File: config.mk
export PLATFORM = ihp-sg13g2
export DESIGN_NAME = fastram_sync_ctrl
export DESIGN_NICKNAME = d
export VERILOG_FILES = /design/src/rtl/fastram_sync_ctrl.sv
export SDC_FILE = /design/constraint.sdc
export NUM_CORES = 1
export LEC_CHECK = 0
export BUFFER_PORTS_ARGS = -buffer_cell sg13g2_buf_2
export CORE_UTILIZATION = 45
export DETAILED_ROUTE_END_ITERATION = 10
export GPL_TIMING_DRIVEN = 0
export PLACE_DENSITY = 0.75
export SYNTH_ARGS = -nofsm -noshare
export SYNTH_HDL_FRONTEND = slang
export SYNTH_SLANG_ARGS = --single-unit
File: constraint.sdc
create_clock -name CLK -period 1.2 [get_ports CLK]
set_clock_uncertainty 0.1 [all_clocks]
set_input_delay 0 -clock CLK [delete_from_list [all_inputs] [get_ports CLK]]
set_output_delay 0 -clock CLK [all_outputs]
set_load 0.05 [all_outputs]
File: src/rtl/fastram_sync_ctrl.sv
// Zorro II autoconfig FastRAM controller: NUM_BLOCKS chained 2MB blocks sharing one
// DRAM array, with synchronous RAS/CAS sequencing and CAS-before-RAS refresh.
module fastram_sync_ctrl #(
  parameter int          NUM_BLOCKS       = 4,
  parameter int          REFRESH_INTERVAL = 100,
  parameter logic [15:0] MFG_ID           = 16'h07DB,
  parameter logic [7:0]  PROD_ID          = 8'd70,
  parameter logic [15:0] SERIAL           = 16'd421
) (
  input  logic        CLK,
  input  logic        RESET,
  input  logic        CFGINn,
  input  logic        ASn,
  input  logic        UDSn,
  input  logic        LDSn,
  input  logic        RWn,
  input  logic [23:1] ADDR,
  input  logic [3:0]  DBUS_IN,
  output logic [3:0]  DBUS_OUT,
  output logic        DBUS_OE,
  output logic [11:0] MADDR,
  output logic        CFGOUTn,
  output logic        RASn,
  output logic        UCASn,
  output logic        LCASn,
  output logic        OEn,
  output logic        MEMWn,
  output logic        CONFIGURED
);

  localparam logic [2:0] S_IDLE = 3'd0;
  localparam logic [2:0] S_ROW  = 3'd1;
  localparam logic [2:0] S_COL  = 3'd2;
  localparam logic [2:0] S_PRE  = 3'd3;
  localparam logic [2:0] S_RCAS = 3'd4;
  localparam logic [2:0] S_RRAS = 3'd5;

  localparam int          CW       = $clog2(REFRESH_INTERVAL);
  localparam logic [CW-1:0] RELOAD = CW'(REFRESH_INTERVAL - 1);
  localparam logic [1:0]  LAST_IDX = 2'(NUM_BLOCKS - 1);

  logic [1:0]            idx;
  logic [2:0]            base [NUM_BLOCKS];
  logic [NUM_BLOCKS-1:0] valid;
  logic                  shutup;
  logic                  wr_q;
  logic [CW-1:0]         ref_cnt;
  logic [1:0]            pending;
  logic [2:0]            state;
  logic [11:0]           row_q;

  logic       ac_active;
  logic       ac_wr;
  logic       ac_wr_rise;
  logic [7:0] reg_off;
  logic       chain;
  logic [3:0] ac_nib;
  logic       hit;
  logic       expire;
  logic       dec;

  assign ac_active  = (ADDR[23:16] == 8'hE8) & ~CFGINn & ~shutup;
  assign ac_wr      = ac_active & ~ASn & ~RWn & ~UDSn;
  assign ac_wr_rise = ac_wr & ~wr_q;
  assign reg_off    = ADDR[8:1];
  assign chain      = (idx < LAST_IDX);
  assign DBUS_OE    = ac_active & RWn & ~ASn & ~UDSn;
  assign CONFIGURED = |valid;

  always_comb begin
    case (reg_off)
      8'h00:   ac_nib = 4'b1110;
      8'h01:   ac_nib = {chain, 3'b110};
      8'h02:   ac_nib = ~PROD_ID[7:4];
      8'h03:   ac_nib = ~PROD_ID[3:0];
      8'h04:   ac_nib = ~4'b1000;
      8'h08:   ac_nib = ~MFG_ID[15:12];
      8'h09:   ac_nib = ~MFG_ID[11:8];
      8'h0A:   ac_nib = ~MFG_ID[7:4];
      8'h0B:   ac_nib = ~MFG_ID[3:0];
      8'h10:   ac_nib = ~SERIAL[15:12];
      8'h11:   ac_nib = ~SERIAL[11:8];
      8'h12:   ac_nib = ~SERIAL[7:4];
      8'h13:   ac_nib = ~SERIAL[3:0];
      8'h20:   ac_nib = 4'h0;
      8'h21:   ac_nib = 4'h0;
      default: ac_nib = 4'hF;
    endcase
  end

  // Base 0 and base 7 (which covers the E8 autoconfig window) never decode.
  always_comb begin
    hit = 1'b0;
    for (int k = 0; k < NUM_BLOCKS; k++) begin
      if (valid[k] && (base[k] == ADDR[23:21]) && (base[k] != 3'd0) && (base[k] != 3'd7))
        hit = 1'b1;
    end
    hit = hit & ~ASn;
  end

  always_ff @(posedge CLK) begin
    if (RESET) begin
      idx      <= 2'd0;
      valid    <= '0;
      shutup   <= 1'b0;
      wr_q     <= 1'b0;
      CFGOUTn  <= 1'b1;
      DBUS_OUT <= 4'hF;
      for (int k = 0; k < NUM_BLOCKS; k++) base[k] <= 3'd0;
    end else begin
      wr_q     <= ac_wr;
      DBUS_OUT <= ac_nib;
      if (ASn) CFGOUTn <= ~shutup;
      if (ac_wr_rise) begin
        if (reg_off == 8'h24 && !DBUS_IN[0]) begin
          base[idx]  <= DBUS_IN[3:1];
          valid[idx] <= 1'b1;
          if (idx == LAST_IDX) shutup <= 1'b1;
          else                 idx    <= idx + 2'd1;
        end else if (reg_off == 8'h26) begin
          shutup <= 1'b1;
        end
      end
    end
  end

  assign expire = (ref_cnt == '0);
  assign dec    = (state == S_RRAS);

  // A refresh request and a completed refresh in the same cycle cancel out.
  always_ff @(posedge CLK) begin
    if (RESET) begin
      ref_cnt <= RELOAD;
      pending <= 2'd0;
    end else begin
      ref_cnt <= expire ? RELOAD : ref_cnt - 1'b1;
      if (expire && !dec) begin
        if (pending != 2'd3) pending <= pending + 2'd1;
      end else if (dec && !expire) begin
        pending <= pending - 2'd1;
      end
    end
  end

  always_ff @(posedge CLK) begin
    if (RESET) begin
      state <= S_IDLE;
      row_q <= 12'd0;
    end else begin
      case (state)
        S_IDLE: begin
          if (hit) begin
            state <= S_ROW;
            row_q <= ADDR[22:11];
          end else if (pending != 2'd0 && ASn) begin
            state <= S_RCAS;
          end
        end
        S_ROW: begin
          if (ASn)                      state <= S_PRE;
          else if (RWn | ~UDSn | ~LDSn) state <= S_COL;
        end
        S_COL:   if (ASn) state <= S_PRE;
        S_PRE:   state <= S_IDLE;
        S_RCAS:  state <= S_RRAS;
        S_RRAS:  state <= S_PRE;
        default: state <= S_IDLE;
      endcase
    end
  end

  // Strobes are decoded from state so a reset edge releases them immediately.
  always_comb begin
    RASn  = 1'b1;
    UCASn = 1'b1;
    LCASn = 1'b1;
    OEn   = 1'b1;
    MEMWn = 1'b1;
    MADDR = 12'd0;
    case (state)
      S_ROW: begin
        RASn  = 1'b0;
        MADDR = row_q;
      end
      S_COL: begin
        RASn  = 1'b0;
        MADDR = {2'b00, ADDR[10:1]};
        UCASn = UDSn | ASn;
        LCASn = LDSn | ASn;
        OEn   = ASn;
        MEMWn = RWn | ASn;
      end
      S_RCAS: begin
        UCASn = 1'b0;
        LCASn = 1'b0;
      end
      S_RRAS: begin
        RASn  = 1'b0;
        UCASn = 1'b0;
        LCASn = 1'b0;
      end
      default: ;
    endcase
  end

endmodule
==> metrics.md, run 1 <==
| Metric | Value |
|---|---|
| Outcome | `complete, but fails checks` |
| Failing checks | `negative setup slack` |
| Max-fanout violation count | `0` |
| Synthesized area | `between 0.005 and 0.006 mm^2` |
| Nets | `~550` |
| Post-synth top cells | `49 x dfrbpq_1, 42 x nor2b_1, 33 x nor2_1` |
| Worst r2r path cells | `8` |
| Drt drc | `0` |
| FF-to-FF End | `row_q[6]$_SDFFE_PP0P_` |
| Number of global-route vias before repair | `3001` |
| FF+latch count, synth | `about 50` |
| First-pass GRT wire length | `about 19000 um` |
| I/O Pins | `58` |
| Buf/Inv on CP | `2` |
| Final Util | `roughly two thirds` |
| Syn-to-layout area delta | `44.4%` |
| Synth top area cells | `dfrbpq_1 46%, mux2_1 7.3%, nor2b_1 7.3%` |
| Top Family by Delay on Critical Path | `simple AND/OR/NAND/NOR gates` |
| Die area | `a little over 0.02 mm^2` |
| Final wirelength | `between 10000 and 15000 um` |
| CP endpoint kind | `flip-flop` |
| Die Ht | `around 140 um` |
| FF-to-FF setup slack | `-0.24 ns` |
| Combinational share of power | `between 10% and 20%` |
| Yosys top cell by area | `dfrbpq_1` |
| Worst setup path startpoint | `base[1][1]$_SDFFCE_PN0P_` |
| CTS root buffer | `buf_4` |
| Peak supply drop | `~7.4 mV` |
| Setup-failing EPs final | `30` |
| Min-delay src | `ADDR[20]` |
| Clock sink count | `49` |
| Worst Slack Setup Final | `-0.239 ns` |
| Count leader, synth | `dfrbpq_1` |
| Clk slew on worst S/H paths | `0.05 ns` |
| WHS | `between 0.01 and 0.015 ns` |
| Starting density of the core | `45.9%` |
| Levels on crit path | `8` |
| Initial antenna violation count | `0` |
| Fill cells | `approximately 560` |
| Vias per inst | `between 5 and 6` |
| Total grt overflow | `0` |
| Routed len/inst | `between 20 and 25 um` |
| Input/output buffers | `53` |
| Power Internal | `around 0.0027 W` |
| YS warnings | `1` |
| Largest net degree at the start of global routing | `9` |
| Kind of critical path | `flip-flop to flip-flop` |
| Drt pass-1 iters | `4` |
| Core Footprint | `~0.011 mm^2` |
| Final RePlAce weighted congestion | `approximately 0.48` |
| Antenna Nets Post-Route | `0` |
| Diode count | `0` |
| Num rows | `28` |
| DR iter-0 viols | `approximately 210` |
| Tap Cells | `0` |
| Final Hold Violating Endpoints | `0` |
| Slew headroom | `about 90%` |
| Pwr dens | `between 400 and 500 mW/mm^2` |
| Synth Instances | `between 300 and 400` |
| Sequential share of power | `roughly two thirds` |
| Switching Share | `between 10% and 20%` |
| Tcrit/Tclk final | `120%` |
| Final Max Slew Viols | `0` |
| Hold path cells | `5` |
| Dpl hpwl | `around 8400 um` |
| Slowest Stage Delay on Critical Path | `about 0.20 ns` |
| Seq/Total Area, Yosys | `approximately 46%` |
| Slowest cell on the critical path | `dfrbpq_2` |
| Max Fclk | `a little under 700 MHz` |
| R2R Path Start | `base[1][1]$_SDFFCE_PN0P_` |
| Main synth FF type | `dfrbpq_1` |
| Net Sw Power | `0.000651 W` |
| Setup TNS Final | `-5.05 ns` |
| Max cap viols | `0` |
| Leak pwr | `between 200 and 300 nW` |
| Clk Latency, worst-skew pair | `between 0.2 and 0.25 ns` |
| Via Count | `2870` |
| Synth top area share | `around 46%` |
| RSZ-0062 raised after global routing | `yes` |
| Worst Path Max Fanout | `8` |
| Post-layout min period | `roughly 1.4 ns` |
| Tot GR Track Use | `between 8 and 9%` |
| Startpoint types | `flip-flop` |
| CTS H-tree depth | `3` |
| Netlist cell types | `30` |
| Hold Path Class | `input pin to flip-flop` |
| CTS tree | `done` |
| Avg Cell Area, Syn | `around 15 um^2` |
| Arr. time, crit path | `between 1 and 1.5 ns` |
| Clock group share of total power | `between 20% and 30%` |
| Die X | `roughly 140 um` |
| Num CTS Buffers | `9` |
| CP required | `1.22 ns` |
| WHS Endpoint | `wr_q$_SDFF_PP0_` |
| Clock Path Buffers | `2` |
| Worst-path cell chain | `xnor2_1 > nand4_1 > a221oi_1 > nor4_2 > nor2b_1 > buf_4 > buf_16 > mux2_1` |
| Share of cells above drive strength 1 | `approximately a quarter` |
| Worst slew pin tran | `0.246 ns` |
| Overall power | `about 0.0034 W` |
## layout by cell type (no fill, tap or decap), drive strengths merged, types with 20 or more instances in the layout
master / count
tiehi: 49
nand2: 20
inv: 29
dfrbpq: 49
dlygate4sd3: 26
mux2: 21
buf: 124
a21oi: 27
nor2b: 42
nor2: 33
## per-layer routing
metal / global-route usage [%] / vias to the layer above / wire length (um)
Metal2: 23.1 / 1277 / 6850
Metal1: - / 1510 / -
Metal3: 11.7 / 83 / 4830
Metal4: 0.0692 / 0 / 470
Metal5: 0 / - / 0
## tightest hold or removal path, stage by stage
cell and delay [ns]:
buf_2 0.06, inv_1 0.04, nand4_1 0.06, or2_2 0.12
nor3_1 0.04
## how the worst max path moves through the flow
| stage | end | slack (ns) |
|---|---|---|
| finish | row_q[6]$_SDFFE_PP0P_ | -0.24 |
| global route | base[1][0]$_SDFFCE_PN0P_ | -0.33 |
| detailed placement | row_q[8]$_SDFFE_PP0P_ | -0.65 |
| floorplan | base[1][0]$_SDFFCE_PN0P_ | -0.09 |
| CTS | row_q[8]$_SDFFE_PP0P_ | -0.18 |
| global placement | base[3][1]$_DFFE_PP_ | -0.41 |
## cell type report
type	instances	area, um^2	area share [%]
timing repair buffer	125	1610	21.5
inverter	22	123	1.64
multi-input combinational	246	2670	35.6
sequential	49	2420	32.2
buffer	16	149	1.98
tie	49	356	4.74
clock buffer	9	131	1.74
clock inverter	7	38.1	0.508
## what timing repair did
item | 4_1_cts | 5_1_grt
resized for setup | 43 | 56
setup buffers | 27 | 11
setup endpoints to repair | 50 | 56
hold endpoints to repair | 31 | 0
hold buffers | 26 | 0
pin swaps | 12 | 23
## per-stage QoR
step / std cells / cell area, um^2 / worst slack, ns
final: 523 / 7500 / -0.239
after global routing: 523 / 7500 / -0.327
after CTS: 520 / 7190 / -0.183
after detailed placement: 454 / 6160 / -0.648
after global placement: 437 / 6040 / -0.408
after floorplan: 384 / 5560 / -0.0893
## kinds of logic (layout without fill, tap and decap cells)
group | count (synthesis) | in the layout | synth area share, %
compound gates | 61 | 61 | 11.6
xor+xnor | 9 | 9 | 2.52
buf+inv | 40 | 179 | 5.27
flops | 49 | 49 | 46.2
mux | 21 | 21 | 7.34
other cells | 1 | 49 | 0.140
simple gates | 155 | 155 | 27.0
## state kept, by name, indices dropped and copies added, names as in the netlist, 2 cells and up
signal	flops
row_q	12
base	12
state	3
DBUS_OUT	4
pending	2
valid	4
idx	2
ref_cnt	7
## power by group through the flow
stage	Sequential, W	Combinational, W	Clock (W)
global route	0.00221	0.000516	0.000771
CTS	0.00221	0.000425	0.000707
floorplan	0.00224	0.000211	0
detailed placement	0.00224	0.000339	0
global placement	0.00224	0.000322	0
finish	0.00221	0.000480	0.000681
No activity file was read; power rests on OpenSTA's default activity.
==> run 2, diff against run 1 <==
--- a/config.mk
+++ b/config.mk
@@ -5,6 +5,7 @@
 export SDC_FILE = /design/constraint.sdc
 export NUM_CORES = 1
 export LEC_CHECK = 0
+export ABC_AREA = 1
 export BUFFER_PORTS_ARGS = -buffer_cell sg13g2_buf_2
 export CORE_UTILIZATION = 45
 export DETAILED_ROUTE_END_ITERATION = 10
==> run 2 against run 1 <==
Compared with the run above: the run still ends with negative setup slack unresolved; clock power is 2% lower; final area is 0.99% lower; sequential power is 5% higher; count of clock-buffer cells in the layout stayed put; critical endpoint is now row_q[2]$_SDFFE_PP0P_.
==> metrics.md, run 2 <==
| Metric | Value |
|---|---|
| Pre-CTS setup slack | `-0.307 ns (+0.341 ns)` |
| Dpl hpwl | `8280 um (-0.96%)` |
| Clk Latency, worst-skew pair | `0.24 ns (about the same)` |
| Metal2 Resource Use GR | `21.3% (-1.8 points)` |
| Antenna Nets Post-Route | `0 (unchanged)` |
| Kind of critical path | `flip-flop to flip-flop` |
| First-pass GRT wire length | `17600 um (-8.6%)` |
| YS warnings | `1 (unchanged)` |
| Share of cells above drive strength 1 | `29.9% (+4.1 points)` |
| Synthesized area | `0.00519 mm^2 (about the same)` |
| Worst slew pin tran | `0.266 ns (+0.0196 ns)` |
| Final Util | `65.6% (-0.66 points)` |
| Final non-filler cell total | `568 (+8.6%)` |
| Die Ht | `142 um (about the same)` |
| Final Max Slew Viols | `0 (unchanged)` |
| Pwr dens | `593 mW/mm^2 (+32%)` |
| Final RePlAce weighted congestion | `0.490 (+2.3%)` |
| Starting density of the core | `45.8% (about the same)` |
| Clock Path Buffers | `2 (unchanged)` |
| CTS H-tree depth | `3 (unchanged)` |
| Syn-to-layout area delta | `43.0%` |
| Via Count | `3038 (+5.9%)` |
| Leak pwr | `299 nW (+2.1%)` |
| Tot GR Track Use | `7.77% (-0.61 points)` |
| Startpoint types | `flip-flop` |
| Tcrit/Tclk final | `112% (-8.2 points)` |
| Post-layout min period | `1.34 ns (-0.0983 ns)` |
| Setup-failing EPs final | `42 (+40%)` |
| Die area | `0.0203 mm^2 (about the same)` |
| Num CTS Buffers | `9 (unchanged)` |
| Total grt overflow | `0 (unchanged)` |
| DP Cell Count | `484 (+6.6%)` |
| DR iter-0 viols | `282 (+32%)` |
| Tap Cells | `0 (unchanged)` |
| CP endpoint kind | `flip-flop` |
| Fill cells | `547 (-2.0%)` |
| Drt pass-1 iters | `4 (unchanged)` |
| GR peak layer | `Metal2` |
| Drt drc | `0 (unchanged)` |
| Number of global-route vias before repair | `2884 (-3.9%)` |
| Vias per inst | `5.35 (-2.5%)` |
| Cell area after layout | `0.00743 mm^2 (-0.99%)` |
| FF+latch count, synth | `49 (unchanged)` |
| Peak supply drop | `8.57 mV (+15%)` |
| Clock sink count | `49 (unchanged)` |
| Diode count | `0 (unchanged)` |
| Num rows | `28 (unchanged)` |
| RSZ-0062 raised after global routing | `yes` |
| Main synth FF type | `dfrbpq_1` |
| CP required | `1.21 ns (about the same)` |
| Max-fanout violation count | `0 (unchanged)` |
| Max Fclk | `746 MHz (+7.3%)` |
| Netlist cell types | `27 (-10%)` |
| Post-Place Cell Area | `0.00610 mm^2 (-1.1%)` |
| Synth top area share | `46.2% (about the same)` |
| Core Footprint | `0.0113 mm^2 (unchanged)` |
| Routed len/inst | `20.6 um (-11%)` |
| Outcome | `complete, but fails checks` |
| Most frequent cells in the layout | `53 x o21ai_1, 52 x buf_2, 49 x tiehi, 45 x inv_1, 42 x buf_1` |
| Max cap viols | `0 (unchanged)` |
| Yosys top cell by area | `dfrbpq_1` |
| Overall power | `0.00441 W (+31%)` |
| Largest net degree at the start of global routing | `9 (unchanged)` |
| Post-synth top cells | `53 x nand2_1, 53 x o21ai_1, 49 x dfrbpq_1, 49 x inv_1, 33 x nor2_1` |
| Largest registers | `base (12), row_q (12), ref_cnt (7)` |
| Metal4 WL | `665 um (+41%)` |
| Nets | `597 (+8.2%)` |
| Synth top area cells | `dfrbpq_1 46%, o21ai_1 9.3%, nand2_1 7.4%` |
| Metal4 Use GR | `0.0231% (-0.046 points)` |
| Metal2 WL | `6400 um (-6.5%)` |
| Grt Metal3 use | `10.9% (-0.75 points)` |
| CTS tree | `done` |
| Avg Cell Area, Syn | `13.9 um^2 (-10%)` |
| Input/output buffers | `55 (+3.8%)` |
| Die X | `142 um (about the same)` |
| Worst Slack Setup Final | `-0.140 ns (+0.0983 ns)` |
| Commonest non-fill, non-tap cell in the layout | `o21ai_1` |
| Hold Path Class | `input pin to flip-flop` |
| Metal3 wire len | `4660 um (-3.5%)` |
| Clk slew on worst S/H paths | `0.05 ns (about the same)` |
| I/O Pins | `58 (unchanged)` |
| Failing checks | `negative setup slack` |
| Seq/Total Area, Yosys | `46.2% (about the same)` |
| Slew headroom | `89.4% (-0.78 points)` |
| Final Hold Violating Endpoints | `0 (unchanged)` |
| Arr. time, crit path | `1.36 ns (-0.10 ns)` |
| Synth Instances | `373 (+11%)` |
| Final wirelength | `11700 um (-3.5%)` |
| Initial antenna violation count | `0 (unchanged)` |
| Worst Path Max Fanout | `3 (-5)` |
| CTS root buffer | `buf_4` |
## run 2: cell types whose count changed after synthesis, sizes merged, moves of 10 or more
cell   delta
nand3    +10
nand2    +43
o21ai    +36
nor2b    -30
mux2     -21
inv      +29
## run 2: final cells by class
class / count / area, um^2 / area share [%]
multi-input cells: 263 / 2510 / 33.8
repair buffers: 131 / 1520 / 20.4
flip-flops and latches: 49 / 2420 / 32.6
tie cells: 49 / 356 / 4.79
plain buffers: 9 / 140 / 1.88
clock buffers: 9 / 131 / 1.76
clock inverters: 7 / 38.1 / 0.513
inverters: 51 / 316 / 4.25
## run 2: kinds of logic (layout without fill, tap and decap cells)
| kind of cell | count (synthesis) | in the layout | share of synthesized area [%] |
|---|---|---|---|
| AO/OA/AOI/OAI | 85 | 85 | 14.9 |
| XOR/XNOR | 7 | 7 | 1.96 |
| buffers and inverters | 60 | 207 | 7.90 |
| flip-flops | 49 | 49 | 46.2 |
| other | 1 | 49 | 0.140 |
| AND/OR/NAND/NOR | 171 | 171 | 28.9 |
## run 2: power by group
group / switching (W) / internal (W)
combinational: 0.000799 / 0.000635
sequential: 0.0000459 / 0.00226
clock: 0.000371 / 0.000294
total: 0.00122 / 0.00319
## run 2: worst paths after layout
check	slack [ns]	cells past startpoint	start	to
setup / recovery	-0.14	12	base[2][1]$_SDFFCE_PN0P_	row_q[2]$_SDFFE_PP0P_
hold reg to reg	0.20	2	row_q[6]$_SDFFE_PP0P_	row_q[6]$_SDFFE_PP0P_
setup reg to reg	-0.14	12	base[2][1]$_SDFFCE_PN0P_	row_q[2]$_SDFFE_PP0P_
hold / removal	0.008	6	ADDR[22]	wr_q$_SDFF_PP0_
## run 2: repair_timing
item | CTS | global route
endpoints found under the hold margin | 32 | 3
pin swaps | 13 | 25
setup buffers | 34 | 20
hold buffers | 16 | 3
gates cloned | 0 | 0
resized for setup | 47 | 61
endpoints found under the setup margin | 49 | 56
## run 2: critical path: stages (launching register included)
cell and delay (ns):
dfrbpq_2 0.20, xnor2_1 0.09, nand3_1 0.14, nor2_2 0.09, nor2_2 0.04, nand2_2 0.04, nand2_2 0.06, nor2b_2 0.11
inv_4 0.05, buf_8 0.08, buf_8 0.07, o21ai_1 0.11, a21oi_1 0.05
## run 2: per-stage QoR
step	setup TNS (ns)	hold WS [ns]
2_1_floorplan	0	0.00312
3_3_place_gp	-1.98	0.0799
3_5_place_dp	-4.79	0.0802
4_1_cts	-2.80	-0.113
5_1_grt	-6.81	-0.00314
6_report	-2.71	0.00838
## run 2: routing by layer
layer	up-vias	part of all wire (%)
Metal5	-	0
Metal4	0	5.7
Metal3	108	40
Metal2	1336	55
Metal1	1594	-
==> run 3, diff against run 2 <==
--- a/config.mk
+++ b/config.mk
@@ -11,6 +11,7 @@
 export DETAILED_ROUTE_END_ITERATION = 10
 export GPL_TIMING_DRIVEN = 0
 export PLACE_DENSITY = 0.75
+export REMOVE_ABC_BUFFERS = 1
 export SYNTH_ARGS = -nofsm -noshare
 export SYNTH_HDL_FRONTEND = slang
 export SYNTH_SLANG_ARGS = --single-unit
==> run 3 against run 2 <==
Compared with the run above: the flow still finishes with violations (negative setup slack); hold slack better by 0.025 ns; final area down 0.95%; count of clock-buffer cells in the layout unchanged; clock power up 5.6%; cell count up 0.53%; worst setup slack better by 0.026 ns; highest routed layer unchanged.
==> metrics.md, run 3 (synthesis gave the netlist of run 2 again) <==
| Metric | Value |
|---|---|
| Outcome | `complete, but fails checks` |
| Failing checks | `negative setup slack` |
| Core Footprint | `0.0113 mm^2 (unchanged)` |
| FF-to-FF End | `ref_cnt[4]$_SDFF_PP0_` |
| Slew headroom | `90.1% (+0.71 points)` |
| Input/output buffers | `57 (+3.6%)` |
| DP Cell Count | `483 (-0.21%)` |
| Clock Path Buffers | `2 (unchanged)` |
| Via Count | `3110 (+2.4%)` |
| Diode count | `0 (unchanged)` |
| Number of global-route vias before repair | `2981 (+3.4%)` |
| Final Util | `64.9% (-0.62 points)` |
| R2R Path Start | `ref_cnt[1]$_SDFF_PP1_` |
| Peak supply drop | `7.32 mV (-15%)` |
| Metal4 WL | `620 um (-6.8%)` |
| DR iter-0 viols | `164 (-42%)` |
| GR peak layer | `Metal2` |
| Final wirelength | `12400 um (+5.4%)` |
| Post-layout min period | `1.31 ns (-0.0263 ns)` |
| Leak pwr | `291 nW (-2.9%)` |
| Final Max Slew Viols | `0 (unchanged)` |
| Largest net degree at the start of global routing | `9 (unchanged)` |
| Fill cells | `600 (+9.7%)` |
| Final Hold Violating Endpoints | `0 (unchanged)` |
| Drt drc | `0 (unchanged)` |
| Worst-path cell chain | `nor2_2 > nand2b_2 > nor2_2 > buf_1 > buf_1 > buf_1 > buf_1 > buf_1 > buf_1 > buf_1 > buf_2 > inv_4 > nand2_2 > a21oi_2` |
| Metal2 WL | `6700 um (+4.7%)` |
| Initial antenna violation count | `0 (unchanged)` |
| CTS tree | `done` |
| Die area | `0.0203 mm^2 (unchanged)` |
| Share of cells above drive strength 1 | `28.0% (-1.9 points)` |
| Max cap viols | `0 (unchanged)` |
| RSZ-0062 raised after global routing | `yes` |
| Antenna Nets Post-Route | `0 (unchanged)` |
| Hold Path Class | `input pin to flip-flop` |
| Combinational share of power | `30.3% (-2.2 points)` |
| Clk slew on worst S/H paths | `0.05 ns (about the same)` |
| Crit-path most repeated cell | `buf_1` |
| Net Sw Power | `0.00121 W (about the same)` |
| Vias per inst | `5.45 (+1.8%)` |
| Tap Cells | `0 (unchanged)` |
| Kind of critical path | `flip-flop to flip-flop` |
| Startpoint types | `flip-flop` |
| Slowest cell on the critical path | `dfrbpq_2` |
| Clk Latency, worst-skew pair | `0.24 ns (about the same)` |
| Power Internal | `0.00308 W (-3.4%)` |
| Clock group share of total power | `16.3% (+1.2 points)` |
| Nets | `600 (+0.50%)` |
| Die X | `142 um (unchanged)` |
| Clock sink count | `49 (unchanged)` |
| Crit path to | `ref_cnt[4]$_SDFF_PP0_` |
| Starting density of the core | `45.8% (unchanged)` |
| CP required | `1.21 ns (about the same)` |
| Setup TNS Final | `-1.70 ns (+1.01 ns)` |
| Sequential share of power | `53.4% (+1.0 points)` |
| CP endpoint kind | `flip-flop` |
| I/O Pins | `58 (unchanged)` |
| Die Ht | `142 um (unchanged)` |
| Metal4 Use GR | `0.161% (+0.14 points)` |
| Tcrit/Tclk final | `109% (-2.2 points)` |
| WHS | `0.0335 ns (+0.0252 ns)` |
| Metal3 wire len | `5030 um (+8.0%)` |
| Routed len/inst | `21.6 um (+4.8%)` |
| Worst r2r path cells | `14 (+2)` |
| Max Fclk | `761 MHz (+2.0%)` |
| Arr. time, crit path | `1.33 ns (-0.03 ns)` |
| Worst setup path startpoint | `ref_cnt[1]$_SDFF_PP1_` |
| Syn-to-layout area delta | `41.6%` |
| Grt Metal3 use | `11.4% (+0.53 points)` |
| Num CTS Buffers | `9 (unchanged)` |
| Worst Path Max Fanout | `2 (-1)` |
| Dpl hpwl | `8250 um (-0.25%)` |
| Num rows | `28 (unchanged)` |
| First-pass GRT wire length | `18100 um (+3.3%)` |
| Final RePlAce weighted congestion | `0.481 (-2.0%)` |
| Pwr dens | `584 mW/mm^2 (-1.5%)` |
| Tot GR Track Use | `7.90% (+0.13 points)` |
| Worst Slack Setup Final | `-0.114 ns (+0.0263 ns)` |
| Drt pass-1 iters | `4 (unchanged)` |
| FF-to-FF setup slack | `-0.11 ns (+0.03 ns)` |
| Metal2 Resource Use GR | `21.1% (-0.23 points)` |
| Most frequent cells in the layout | `53 x o21ai_1, 53 x buf_2, 49 x tiehi, 48 x buf_1` |
| Switching Share | `28.3% (+0.67 points)` |
| Worst slew pin tran | `0.248 ns (-0.0178 ns)` |
| Setup-failing EPs final | `34 (-19%)` |
| Max-fanout violation count | `0 (unchanged)` |
| Final non-filler cell total | `571 (+0.53%)` |
| CTS root buffer | `buf_4` |
| CTS H-tree depth | `3 (unchanged)` |
| Total grt overflow | `0 (unchanged)` |
| Largest registers | `base (12), row_q (12), ref_cnt (7)` |
| Slowest Stage Delay on Critical Path | `0.20 ns (about the same)` |
run 3: cell count changes in the layout (fill, tap and decap cells not counted), sizes merged:
cell	delta
dlygate4sd3	+3
run 3: power groups by stage:
| stage | Combinational, W | Sequential [W] | Clock, W |
|---|---|---|---|
| after CTS | 0.00117 | 0.00230 | 0.000706 |
| after detailed placement | 0.000987 | 0.00233 | 0 |
| after floorplan | 0.000674 | 0.00232 | 0 |
| after global placement | 0.000947 | 0.00232 | 0 |
| after global routing | 0.00139 | 0.00230 | 0.000794 |
| final | 0.00130 | 0.00229 | 0.000702 |
run 3: worst min path at each step:
stage / start / end / cells after the start
final: ADDR[5] / DBUS_OUT[0]$_SDFF_PP1_ / 4
after global routing: ADDR[5] / DBUS_OUT[0]$_SDFF_PP1_ / 4
after CTS: RESET / valid[2]$_SDFFE_PP0P_ / 3
after detailed placement: DBUS_IN[2] / base[3][1]$_DFFE_PP_ / 3
after global placement: DBUS_IN[3] / base[3][2]$_DFFE_PP_ / 3
after floorplan: RESET / shutup$_SDFFE_PP0P_ / 1
run 3: metrics by stage:
step                setup slack (ns)  area [um^2]  power [W]
finish                        -0.114         7360    0.00430
detailed placement            -0.552         6040    0.00331
global placement              -0.193         5940    0.00327
global route                  -0.199         7360    0.00448
CTS                          -0.0620         7000    0.00417
floorplan                    -0.0275         5420    0.00299
run 3: layer usage:
metal,part of all wire [%],vias up
Metal4,5.0,0
Metal5,0,-
Metal3,41,115
Metal2,54,1397
Metal1,-,1598
run 3: area by class of cell:
cell class                      instances  area (um^2)  area share, %
Multi-Input combinational cell        263         2500           33.9
Clock inverter                          7         38.1          0.518
Timing Repair Buffer                  143         1590           21.7
Tie cell                               49          356           4.83
Sequential cell                        49         2420           32.9
Inverter                               51          319           4.34
Clock buffer                            9          131           1.78
run 3: timing repair:
item                       CTS  global route
gates resized for setup     51            46
hold endpoints to repair    26             0
gates cloned                 0             0
pin swaps                   21            24
setup buffers               35            23
setup endpoints to repair   51            52
hold buffers                21             0
run 3: critical path: cells and delay by family, from the launching register on:
family / cells / cell delay (ns)
AO/OA/AOI/OAI: 1 / 0.05
buffers and inverters: 9 / 0.59
flip-flops: 1 / 0.20
AND/OR/NAND/NOR: 4 / 0.25
